==> src/rtl/fp_align_add.sv <==
// fp_align_add
//   Two-stage pipelined FP32 add/sub front end for the Conv3X3 accumulator.
//   The stage-1 logic works out which operand has the larger magnitude and
//   right-shifts the smaller mantissa to line it up with the larger one.
//   Stage 2 adds or subtracts the two magnitudes and registers a 25-bit
//   unnormalized result for the priority-encoder normalizer.
//   Denormals are flushed to zero. Inf/NaN operands raise Special, and the
//   magnitude is forced to zero in that case.
//
//   Optional feature: define FP_ADD_STICKY_EN to jam every bit shifted out of
//   the smaller mantissa into aligned[0]. Left undefined, those bits are
//   simply dropped (truncation).
//
// Ports
//   clk       clock, rising edge
//   rst       synchronous active-high reset
//   InValid   operand pair valid
//   InReady   operands accepted this cycle (combinational)
//   OpA, OpB  IEEE-754 single operands
//   OutValid  result fields valid
//   OutReady  downstream consumes this cycle
//   SumMag    magnitude sum, bit MANT_W = carry, bit MANT_W-1 = hidden bit
//   ExpOut    exponent of the larger-magnitude operand
//   SignOut   result sign (0 when SumMag is zero)
//   Special   an operand was Inf/NaN; data fields are don't-care

module fp_align_add #(
  parameter int MANT_W = 24,
  parameter int EXP_W  = 8
) (
  input  logic              clk,
  input  logic              rst,
  input  logic              InValid,
  output logic              InReady,
  input  logic [31:0]       OpA,
  input  logic [31:0]       OpB,
  output logic              OutValid,
  input  logic              OutReady,
  output logic [MANT_W:0]   SumMag,
  output logic [EXP_W-1:0]  ExpOut,
  output logic              SignOut,
  output logic              Special
);

  localparam int FRAC_W = MANT_W - 1;
  localparam int SIGN_B = FRAC_W + EXP_W;

  // Elastic handshake: a stage loads when it is empty or when its contents move on.
  logic valid1, valid2;
  logic s1Ld, s2Ld;

  assign s2Ld     = !valid2 || OutReady;
  assign s1Ld     = !valid1 || s2Ld;
  assign InReady  = s1Ld;
  assign OutValid = valid2;

  // Stage 1: unpack, order by magnitude, align.
  logic [EXP_W-1:0]  expA, expB, expL, expS, expDiff;
  logic [FRAC_W-1:0] fracA, fracB;
  logic [MANT_W-1:0] mantA, mantB, mantL, mantS, shifted, alignedNext;
  logic              signA, signB, signL, swapAB, specialNext;

  assign expA  = OpA[FRAC_W +: EXP_W];
  assign expB  = OpB[FRAC_W +: EXP_W];
  assign fracA = OpA[FRAC_W-1:0];
  assign fracB = OpB[FRAC_W-1:0];
  assign signA = OpA[SIGN_B];
  assign signB = OpB[SIGN_B];

  // A zero exponent covers both true zero and denormals, and both flush to zero.
  assign mantA = (expA == '0) ? '0 : {1'b1, fracA};
  assign mantB = (expB == '0) ? '0 : {1'b1, fracB};

  // {exp,frac} orders magnitudes. On a tie A stays the larger operand.
  assign swapAB = {expB, fracB} > {expA, fracA};
  assign expL   = swapAB ? expB  : expA;
  assign expS   = swapAB ? expA  : expB;
  assign mantL  = swapAB ? mantB : mantA;
  assign mantS  = swapAB ? mantA : mantB;
  assign signL  = swapAB ? signB : signA;

  assign expDiff = expL - expS;

  // A shift amount at or beyond the mantissa width already yields zero,
  // so large exponent differences need no separate clamp.
  assign shifted = mantS >> expDiff;

`ifdef FP_ADD_STICKY_EN
  // The mask covers the bits that fall off the bottom. It becomes all ones when the shift
  // is at least the mantissa width.
  logic sticky;
  assign sticky      = |(mantS & ~({MANT_W{1'b1}} << expDiff));
  assign alignedNext = shifted | {{(MANT_W-1){1'b0}}, sticky};
`else
  assign alignedNext = shifted;
`endif

  assign specialNext = (expA == '1) || (expB == '1);

  logic [MANT_W-1:0] mantL1, aligned1;
  logic [EXP_W-1:0]  expL1;
  logic              signL1, opSub1, special1;

  always_ff @(posedge clk) begin
    if (rst) begin
      valid1   <= 1'b0;
      mantL1   <= '0;
      aligned1 <= '0;
      expL1    <= '0;
      signL1   <= 1'b0;
      opSub1   <= 1'b0;
      special1 <= 1'b0;
    end else if (s1Ld) begin
      valid1 <= InValid;
      if (InValid) begin
        mantL1   <= mantL;
        aligned1 <= alignedNext;
        expL1    <= expL;
        signL1   <= signL;
        opSub1   <= signA ^ signB;
        special1 <= specialNext;
      end
    end
  end

  // Stage 2: magnitude add/sub. The operand swap keeps the subtraction non-negative.
  logic [MANT_W:0] sumRaw, sumNext;
  logic            signNext;

  assign sumRaw   = opSub1 ? ({1'b0, mantL1} - {1'b0, aligned1})
                           : ({1'b0, mantL1} + {1'b0, aligned1});
  assign sumNext  = special1 ? '0 : sumRaw;
  assign signNext = (sumNext != '0) && signL1;

  always_ff @(posedge clk) begin
    if (rst) begin
      valid2  <= 1'b0;
      SumMag  <= '0;
      ExpOut  <= '0;
      SignOut <= 1'b0;
      Special <= 1'b0;
    end else if (s2Ld) begin
      valid2 <= valid1;
      if (valid1) begin
        SumMag  <= sumNext;
        ExpOut  <= expL1;
        SignOut <= signNext;
        Special <= special1;
      end
    end
  end

endmodule

==> config.mk <==
export PLATFORM = asap7
export DESIGN_NAME = fp_align_add
export DESIGN_NICKNAME = d
export VERILOG_FILES = /design/src/rtl/fp_align_add.sv
export SDC_FILE = /design/constraint.sdc
export NUM_CORES = 1
export LEC_CHECK = 0
export ABC_CLOCK_PERIOD_IN_PS = 780
export BUFFER_PORTS_ARGS = -buffer_cell BUFx2_ASAP7_75t_R
export CORE_UTILIZATION = 50
export CORNER = BC
export CTS_CLUSTER_DIAMETER = 40
export DETAILED_ROUTE_END_ITERATION = 16
export PLACE_DENSITY = 0.71
export SYNTH_ARGS = -nofsm -noshare
export SYNTH_HDL_FRONTEND = slang
export SYNTH_SLANG_ARGS = --single-unit
==> constraint.sdc <==
# times in ps, capacitances in fF
create_clock -name clk -period 780 [get_ports clk]
set_input_delay 117 -clock clk [delete_from_list [all_inputs] [get_ports clk]]
set_output_delay 117 -clock clk [all_outputs]
set_load 10 [all_outputs]
==> results of run 1 <==
worst reg2reg max path: cells and delay by family, from the launching register on:
| family | cells | stage delay (ps) |
|---|---|---|
| DFF | 1 | 54 |
| AOI/OAI and AO/OA | 9 | 187 |
| buffers and inverters | 5 | 71 |
| adders and majority gates | 7 | 173 |
| and+or+nand+nor | 10 | 248 |
| xor gates and xnor gates | 1 | 25 |
layer usage:
metal  part of all wire  routed length [um]
M2                 0.39                1230
M3                 0.49                1540
M4                0.095                 297
M5                0.018                  57
M6                    0                   0
M7                    0                   0
metrics by stage:
stage               worst slack (ps)   util  instance area (um^2)
finish                          22.2  0.540                   143
global route                 -0.0545  0.540                   143
CTS                             8.94  0.538                   143
detailed placement              6.92  0.527                   140
global placement                14.6  0.527                   140
floorplan                       8.67      -                   134
power breakdown:
| part | switching [uW] | internal (uW) |
|---|---|---|
| Sequential | 16.4 | 212 |
| Combinational | 409 | 469 |
| Clock | 82.9 | 39.4 |
what timing repair did:
| action | in CTS | in global routing |
|---|---|---|
| endpoints found under the setup margin | 0 | 1 |
| endpoints found under the hold margin | 0 | 0 |
| resized for setup | 0 | 3 |
| hold buffers | 0 | 0 |
| setup buffers | 0 | 7 |
area by class of cell:
cell class	instances	area, um^2
Clock buffer	9	0.919
Multi-Input combinational cell	840	94.3
Clock inverter	7	1.90
Tap cell	120	3.50
Fill cell	1417	122
Inverter	135	5.95
Sequential cell	96	28.0
Timing Repair Buffer	116	8.63
worst min-delay path by stage:
| stage | slack (ps) | to |
|---|---|---|
| 2_1_floorplan | 37 | aligned1[15]$_SDFFE_PP0P_ |
| 3_3_place_gp | 40 | aligned1[14]$_SDFFE_PP0P_ |
| 3_5_place_dp | 40 | aligned1[15]$_SDFFE_PP0P_ |
| 4_1_cts | 41 | aligned1[14]$_SDFFE_PP0P_ |
| 5_1_grt | 43 | aligned1[14]$_SDFFE_PP0P_ |
| 6_report | 41 | aligned1[15]$_SDFFE_PP0P_ |
synthesized netlist by cell type, drive strengths merged:
library cell  count  area share
XNOR2            71       0.085
AND4             15       0.012
AOI21            11      0.0096
MAJ              20       0.020
OR2              32       0.021
AND5              5      0.0056
AND2             82       0.054
OR4               9      0.0068
NOR2             14      0.0091
AO22             14       0.014
AND3             62       0.040
OAI22             5      0.0054
AOI22             3      0.0033
OR3              32       0.021
NAND2            51       0.033
OAI21            12       0.010
AO21            113       0.074
OA21             59       0.045
AO221            45       0.049
FA                5      0.0076
INV             135       0.044
AO211             4      0.0069
OA31              4      0.0065
OA33              1      0.0011
OA221             1      0.0017
AOI211            5      0.0065
BUF              77       0.045
AO32             27       0.023
NAND3             1      0.0012
OA22              2      0.0022
AO222             1      0.0013
OA211           100       0.087
AO31              5      0.0087
OR5               9      0.0078
DFFHQN           96        0.21
NOR3              2      0.0024
XOR2             18       0.021
kinds of logic after synthesis:
family,after synthesis,share of synthesized area
AO/OA/AOI/OAI,412,0.355
buffers and inverters,212,0.0890
XOR/XNOR,89,0.107
AND/OR/NAND/NOR,314,0.214
adder cells (fa/ha/maj),25,0.0271
flip-flops,96,0.208
flip-flops by register name, indices dropped and copies added, names as in the netlist:
name / flops
Special: 1
opSub1: 1
signL1: 1
SumMag: 25
aligned1: 24
mantL1: 24
ExpOut: 8
SignOut: 1
special1: 1
OutValid: 1
valid1: 1
expL1: 8
==> results.toml, run 1 <==
[worst_setup_path]
cp.depth = 32
endpoint_kind = "register"
path_class = "reg2reg"
worstPathArrival_ps = 810
r2r_slack_ps = 22
crit_fanout = 6
crit_path_end = "SignOut$_SDFFE_PP0P_"
timing.rr.end = "SignOut$_SDFFE_PP0P_"
setup.worst_path.start = "aligned1[1]$_SDFFE_PP0P_"
worstSetupStartpointType = "register"
ff2ff_path_depth = 32
crit_buf_inv = 5
crit_path_max_incr_delay_ps = 54
crit_path_frequent_cell = "FAx1"
cpMaxStageDelayCell = "DFFHQNx2"
r2r-start = "aligned1[1]$_SDFFE_PP0P_"
crit_required_ps = 832
cp_top_family = "simple AND/OR/NAND/NOR gates"

[hold_path]
hold_start = "aligned1[15]$_SDFFE_PP0P_"
whs_path_depth = 1
hp-class = "reg2reg"

[global_routing]
grt_pass1_wl_um = 4860
grt_pass1_vias = 9495
grt_overflow = 0
grt.total_usage = 0.109
use_m3 = 0.219
use_m4 = 0.0215
grt_max_degree = 54
grt_util_m2 = 0.265
grt.busiest_layer = "M2"

[synthesis]
synth_nets = 1221
syn_area_per_cell_um2 = 0.117
synth.distinct_cells = 46
synthCells = 1148
ys_ff_latch = 96
synth-seq-area-share = 0.208
yosys_warnings = 1
netlist_area_um2 = 134

[sta]
holdWs_ps = 41.1
period_needed_ps = 758
hold_viol_final = 0
fin_crit_sh = 0.972
tightest_slew_ps = 192
max_slew_margin = 0.400
slew_viol_final = 0
fmax_ghz = 1.32
skew_ps = 4.24
setup_viol = 0
finalSetupTns_ps = 0

[route]
detail_route.wl_per_cell_um = 2.37
drt_iter0_drc = 474
vias_per_cell = 8.18
detailroute.via_count = 10824
drt_wl_total_um = 3130
ant_nets = 0
drc = 0
firstDrtPassIters = 7

[placed_design]
hpwl_um = 2450
gp_congestion = 0.566
io_buffer_count = 104
post-place-cells = 1300

[pwr]
ir_worst_vdd_uv = 4640
leakage_uw = 0.0942
p_per_area_nw_per_um2 = 8570
finalPower_uw = 1230

[finish]
drive_gt1_frac = 0.448
n_antenna_cell = 0
final_cell_mix = "INVx1 (132), AO21x1 (113), BUFx2 (104), OA211x2 (100), DFFHQNx1 (95)"
syn2layout_area_growth_pct = 6.67
nNetsFinal = 1271
layout_commonest_cell = "INVx1"
final_cells = 1323

[floorplanning]
die_h_um = 18.4
coreArea_um2 = 265
rows = 60
die_w_um = 18.4
start_util = 0.507
io_pins = 105
die-area_um2 = 338

[clock_tree]
clk_pin_slew_ps = 25
cts_tree = "built"
clock_sinks = 96
numCtsBuffers = 9
cts_root_buf = "BUFx4"
htree_levels = 3
cts_buffer_depth = 2
clk_latency_ps = 52

[flow_run]
cap_violations = 0

[status]
status = "completed"
Power figures use the tool's default switching activity.
==> run 2, diff against run 1 <==
--- a/config.mk
+++ b/config.mk
@@ -7,10 +7,12 @@
 export LEC_CHECK = 0
 export ABC_CLOCK_PERIOD_IN_PS = 780
 export BUFFER_PORTS_ARGS = -buffer_cell BUFx2_ASAP7_75t_R
+export CORE_ASPECT_RATIO = 0.75
 export CORE_UTILIZATION = 50
 export CORNER = BC
 export CTS_CLUSTER_DIAMETER = 40
 export DETAILED_ROUTE_END_ITERATION = 16
+export GPL_ROUTABILITY_DRIVEN = 1
 export PLACE_DENSITY = 0.71
 export SYNTH_ARGS = -nofsm -noshare
 export SYNTH_HDL_FRONTEND = slang
==> run 2 against run 1 <==
Count of clock-buffer cells in the layout up 4. First-iteration DRC count down 22%. Global-route usage increased by 0.21 points. Non-clock buffer count unchanged. Core utilization shrank 0.092 points. Power increased by 2.5%. Via count up 1.6%.
==> results.toml, run 2 (synthesis gave the netlist of run 1 again) <==
[status]
status = "completed"

[sta]
skew_ps = 3.44
hold_viol_final = 0
setup_ws_ps = 24.4
finalSetupTns_ps = 0
fin_crit_sh = 0.969
fmax_ghz = 1.32
slew_viol_final = 0
period_needed_ps = 756
max_slew_margin = 0.394
setup_viol = 0
holdWs_ps = 42.2
tightest_slew_ps = 194
rsz0062_at_grt = "no"

[hold_path]
hp-class = "reg2reg"

[finish]
fillers = 1446
final_cell_mix = "INVx1 (132), AO21x1 (113), BUFx2 (104), OA211x2 (100), DFFHQNx1 (95)"
syn2layout_area_growth_pct = 6.30
layout_commonest_cell = "INVx1"
nNetsFinal = 1271
n_antenna_cell = 0
regMostFlops = "SumMag"
reg_top3 = "SumMag: 25 flops, aligned1: 24 flops, mantL1: 24 flops"
largest_register_ffs = 25
drive_gt1_frac = 0.448

[clock_tree]
clk_pin_slew_ps = 23
cts_root_buf = "BUFx4"
numCtsBuffers = 9
cts_tree = "built"
cts_buffer_depth = 2
htree_levels = 3
cts_hold_buffers = 0
clk_latency_ps = 51
clock_sinks = 96

[floorplanning]
start_util = 0.508
coreArea_um2 = 265
die_h_um = 16.2
die_w_um = 20.9
die-area_um2 = 339
rows = 52
io_pins = 105

[route]
drt_iter0_drc = 371
drc = 0
detailroute.via_count = 10999
detail_route.wl_per_cell_um = 2.45
ant_nets = 0
vias_per_cell = 8.42
firstDrtPassIters = 5
drt_wl_total_um = 3200

[global_routing]
grt_max_degree = 54
grt_pass1_vias = 9268
grt_overflow = 0
grt_pass1_wl_um = 4870
grt.total_usage = 0.111

[worst_setup_path]
cp_top_family = "simple AND/OR/NAND/NOR gates"
path_class = "reg2reg"
worstPathArrival_ps = 807
crit_path_frequent_cell = "FAx1"
crit_buf_inv = 5
worstSetupStartpointType = "register"
crit_fanout = 4
crit_required_ps = 832
endpoint_kind = "register"
crit_path_max_incr_delay_ps = 43
cpMaxStageDelayCell = "DFFHQNx1"

[placed_design]
hpwl_um = 2500
io_buffer_count = 104
dp_slack_ps = 19.2
gp_congestion = 0.591

[pwr]
leakage_uw = 0.0950
ir_worst_vdd_uv = 2920
p_per_area_nw_per_um2 = 8820

[flow_run]
cap_violations = 0
## run 2: repair_timing
| action | 4_1_cts | 5_1_grt |
|---|---|---|
| setup buffers | 0 | 6 |
| endpoints found under the setup margin | 0 | 1 |
| hold endpoints to repair | 0 | 0 |
| gates resized for setup | 0 | 3 |
## run 2: worst reg2reg max path: cells and delay by family, from the launching register on
kind | cells | stage delay [ps]
flip-flops | 1 | 43
AND/OR/NAND/NOR | 11 | 270
adder cells (fa/ha/maj) | 7 | 164
buffers and inverters | 5 | 65
AO/OA/AOI/OAI | 9 | 192
XOR/XNOR | 1 | 22
## run 2: worst paths after layout
kind | cells after the start | endpoint | slack (ps) | start
min | 1 | aligned1[15]$_SDFFE_PP0P_ | 42 | aligned1[15]$_SDFFE_PP0P_
max reg2reg | 33 | SignOut$_SDFFE_PP0P_ | 24 | aligned1[0]$_SDFFE_PP0P_
max | 33 | SignOut$_SDFFE_PP0P_ | 24 | aligned1[0]$_SDFFE_PP0P_
min reg2reg | 1 | aligned1[15]$_SDFFE_PP0P_ | 42 | aligned1[15]$_SDFFE_PP0P_
## run 2: per-stage QoR
stage | util | std cells | total power (uW) | instance area, um^2
2_1_floorplan | - | 1148 | 1020 | 134
5_1_grt | 0.540 | 1307 | 1300 | 143
3_3_place_gp | 0.527 | 1285 | 1100 | 139
6_report | 0.540 | 1307 | 1260 | 143
3_5_place_dp | 0.527 | 1285 | 1100 | 139
4_1_cts | 0.537 | 1301 | 1250 | 142
## run 2: routing by layer
layer,GRT usage,up-vias,wire length [um],part of all wire
M6,0,0,0,0
M3,0.195,836,1400,0.44
M2,0.291,5873,1330,0.42
M4,0.0407,54,426,0.13
M1,-,4236,-,-
M7,0,-,0,0
M5,0.0158,0,43,0.013
## run 2: power breakdown
group,internal [uW],switching [uW]
combinational,468,410
sequential,212,16.5
clock,77.6,74.0
## run 2: cell type report
type | instances | area, um^2 | share of cell area
clock buffers | 13 | 2.14 | 0.0150
clock inverters | 3 | 0.583 | 0.00409
inverters | 135 | 5.95 | 0.0417
multi-input cells | 840 | 94.3 | 0.661
flip-flops and latches | 96 | 28.0 | 0.196
well taps | 104 | 3.03 | 0.0212
repair buffers | 116 | 8.69 | 0.0609
==> run 3, diff against run 2 <==
==> config.mk (replaced) <==
export PLATFORM = asap7
export DESIGN_NAME = fp_align_add
export DESIGN_NICKNAME = d
export VERILOG_FILES = /design/src/rtl/fp_align_add.sv
export SDC_FILE = /design/constraint.sdc
export NUM_CORES = 1
export LEC_CHECK = 0
export ABC_CLOCK_PERIOD_IN_PS = 670
export BUFFER_PORTS_ARGS = -buffer_cell BUFx2_ASAP7_75t_R
export CORE_ASPECT_RATIO = 0.75
export CORE_UTILIZATION = 52
export CORNER = BC
export CTS_CLUSTER_DIAMETER = 40
export DETAILED_ROUTE_END_ITERATION = 16
export GPL_ROUTABILITY_DRIVEN = 1
export PLACE_DENSITY = 0.73
export SYNTH_ARGS = -nofsm -noshare
export SYNTH_HDL_FRONTEND = slang
export SYNTH_SLANG_ARGS = --single-unit
==> constraint.sdc (replaced) <==
# times in ps, capacitances in fF
create_clock -name clk -period 670 [get_ports clk]
set_input_delay 100.5 -clock clk [delete_from_list [all_inputs] [get_ports clk]]
set_output_delay 100.5 -clock clk [all_outputs]
set_load 10 [all_outputs]
==> run 3 against run 2 <==
The run now ends with negative setup slack unresolved. Clock power down 7%. Via count up 1.5%. Final cell count up 0.77%. Clock skew about the same. Power up 15%. Count of clock-buffer cells in the layout down 2. Die area down 3.4%. Hold slack worse by 1.5 ps. Fmax up 3.2%. Combinational power up 18%. Setup slack worse by 87 ps. Critical path type unchanged. Largest power group unchanged.
==> results.toml, run 3 (synthesis gave the netlist of run 1 again) <==
[status]
status = "finished, violations left"
violations = "negative setup slack"

[worst_setup_path]
r2r_slack_ps = -62
r2r-start = "aligned1[0]$_SDFFE_PP0P_"
cp_top_family = "simple AND/OR/NAND/NOR gates"
cpMaxStageDelayCell = "DFFHQNx1"
timing.rr.end = "SignOut$_SDFFE_PP0P_"
path_class = "reg2reg"
ff2ff_path_depth = 33
crit_buf_inv = 5
crit_path_max_incr_delay_ps = 48
worstPathArrival_ps = 783
crit_fanout = 4
cp.depth = 33
crit_required_ps = 721
worstSetupStartpointType = "register"
endpoint_kind = "register"

[flow_run]
cap_violations = 0

[pwr]
p_per_area_nw_per_um2 = 10100
finalPower_uw = 1450
leakage_uw = 0.0956
switching_share = 0.403
seqPwrFrac = 0.182
p_switching_uw = 584
ir_worst_vdd_uv = 3380
intPower_uw = 867
pwr-share-clk = 0.098
pwr-share-comb = 0.720

[finish]
largest_register_ffs = 25
regArea_um2 = 28.0
reg_top3 = "SumMag: 25 flops, aligned1: 24 flops, mantL1: 24 flops"
regMostFlops = "SumMag"
fillers = 1415
nNetsFinal = 1284
multi_input_area_um2 = 94.4
finish.utilization = 0.562
drive_gt1_frac = 0.453
final_cell_mix = "INVx1 (132), AO21x1 (113), BUFx2 (104), OA211x2 (100), DFFHQNx1 (95)"
layout_commonest_cell = "INVx1"
syn2layout_area_growth_pct = 6.69
n_antenna_cell = 0

[route]
detail_route.wl_per_cell_um = 2.45
detailroute.via_count = 11167
routed.top_layer = "M5"
vias_per_cell = 8.48
ant_nets = 0
drt_wl_total_um = 3230
wl_m4_um = 441
drt_iter0_drc = 416
firstDrtPassIters = 4
drc = 0
drt-m2-wl_um = 1310
wl_m3_um = 1430

[hold_path]
whs_path_depth = 1
hp-class = "reg2reg"
holdPathEnd = "aligned1[15]$_SDFFE_PP0P_"
hold_start = "aligned1[15]$_SDFFE_PP0P_"

[floorplanning]
die_w_um = 20.6
die-area_um2 = 327
io_pins = 105
die_h_um = 15.9
start_util = 0.527
coreArea_um2 = 255
rows = 51

[sta]
setup_ws_ps = -62.3
setup_viol = 1
skew_ps = 3.47
rsz0062_at_grt = "yes"
finalSetupTns_ps = -62.3
tightest_slew_ps = 197
slew_viol_final = 0
holdWs_ps = 40.7
fmax_ghz = 1.37
fin_crit_sh = 1.09
period_needed_ps = 732
hold_viol_final = 0
max_slew_margin = 0.383

[placed_design]
io_buffer_count = 104
gp_congestion = 0.589
hpwl_um = 2520
dp_slack_ps = -67.6

[global_routing]
grt_pass1_wl_um = 4920
grt_max_degree = 58
grt.total_usage = 0.116
grt_overflow = 0
grt_pass1_vias = 9463

[clock_tree]
cts_tree = "built"
htree_levels = 3
cts_buffer_depth = 2
numCtsBuffers = 9
clk_pin_slew_ps = 22
clk_latency_ps = 50
clock_sinks = 96
cts_root_buf = "BUFx4"
cts_hold_buffers = 0
==> run 3: changes by cell type in the layout (fill, tap and decap cells not counted), moves of 2 or more <==
cell / change
INVx5: +2
BUFx3: +13
INVx3: +2
INVx2: -2
==> run 3: cell type report <==
| type | instances | area share |
|---|---|---|
| multi-input cells | 840 | 0.659 |
| well taps | 102 | 0.0208 |
| clock buffers | 11 | 0.0103 |
| flip-flops and latches | 96 | 0.195 |
| repair buffers | 129 | 0.0684 |
| clock inverters | 4 | 0.00438 |
| inverters | 135 | 0.0418 |
==> run 3: per-stage QoR <==
stage / instance area (um^2) / std cells
floorplan: 135 / 1148
finish: 143 / 1317
detailed placement: 141 / 1301
CTS: 143 / 1317
global placement: 141 / 1301
global route: 143 / 1317
==> run 3: worst max path at each step <==
stage	to	startpoint	slack, ps
after floorplan	SignOut$_SDFFE_PP0P_	aligned1[0]$_SDFFE_PP0P_	-70
after global placement	SignOut$_SDFFE_PP0P_	aligned1[0]$_SDFFE_PP0P_	-59
after detailed placement	SignOut$_SDFFE_PP0P_	aligned1[0]$_SDFFE_PP0P_	-68
after CTS	SignOut$_SDFFE_PP0P_	aligned1[0]$_SDFFE_PP0P_	-60
after global routing	SignOut$_SDFFE_PP0P_	aligned1[0]$_SDFFE_PP0P_	-86
final	SignOut$_SDFFE_PP0P_	aligned1[0]$_SDFFE_PP0P_	-62
==> run 3: timing repair <==
action | in CTS | in global routing
pin swaps | 2 | 0
gates resized for setup | 1 | 0
setup buffers | 1 | 0
endpoints found under the setup margin | 1 | 1
==> run 3: power by group through the flow <==
stage / Combinational, uW / Sequential (uW) / Clock (uW)
after floorplan: 914 / 269 / 0
after global placement: 1030 / 273 / 0
after detailed placement: 1030 / 273 / 0
after CTS: 1040 / 265 / 142
after global routing: 1080 / 266 / 148
final: 1040 / 265 / 142
==> run 3: metal layers <==
| layer | global-route usage | up-vias |
|---|---|---|
| M5 | 0.0193 | 0 |
| M7 | 0 | - |
| M4 | 0.0398 | 65 |
| M3 | 0.215 | 834 |
| M2 | 0.292 | 6007 |
| M1 | - | 4261 |
| M6 | 0 | 0 |
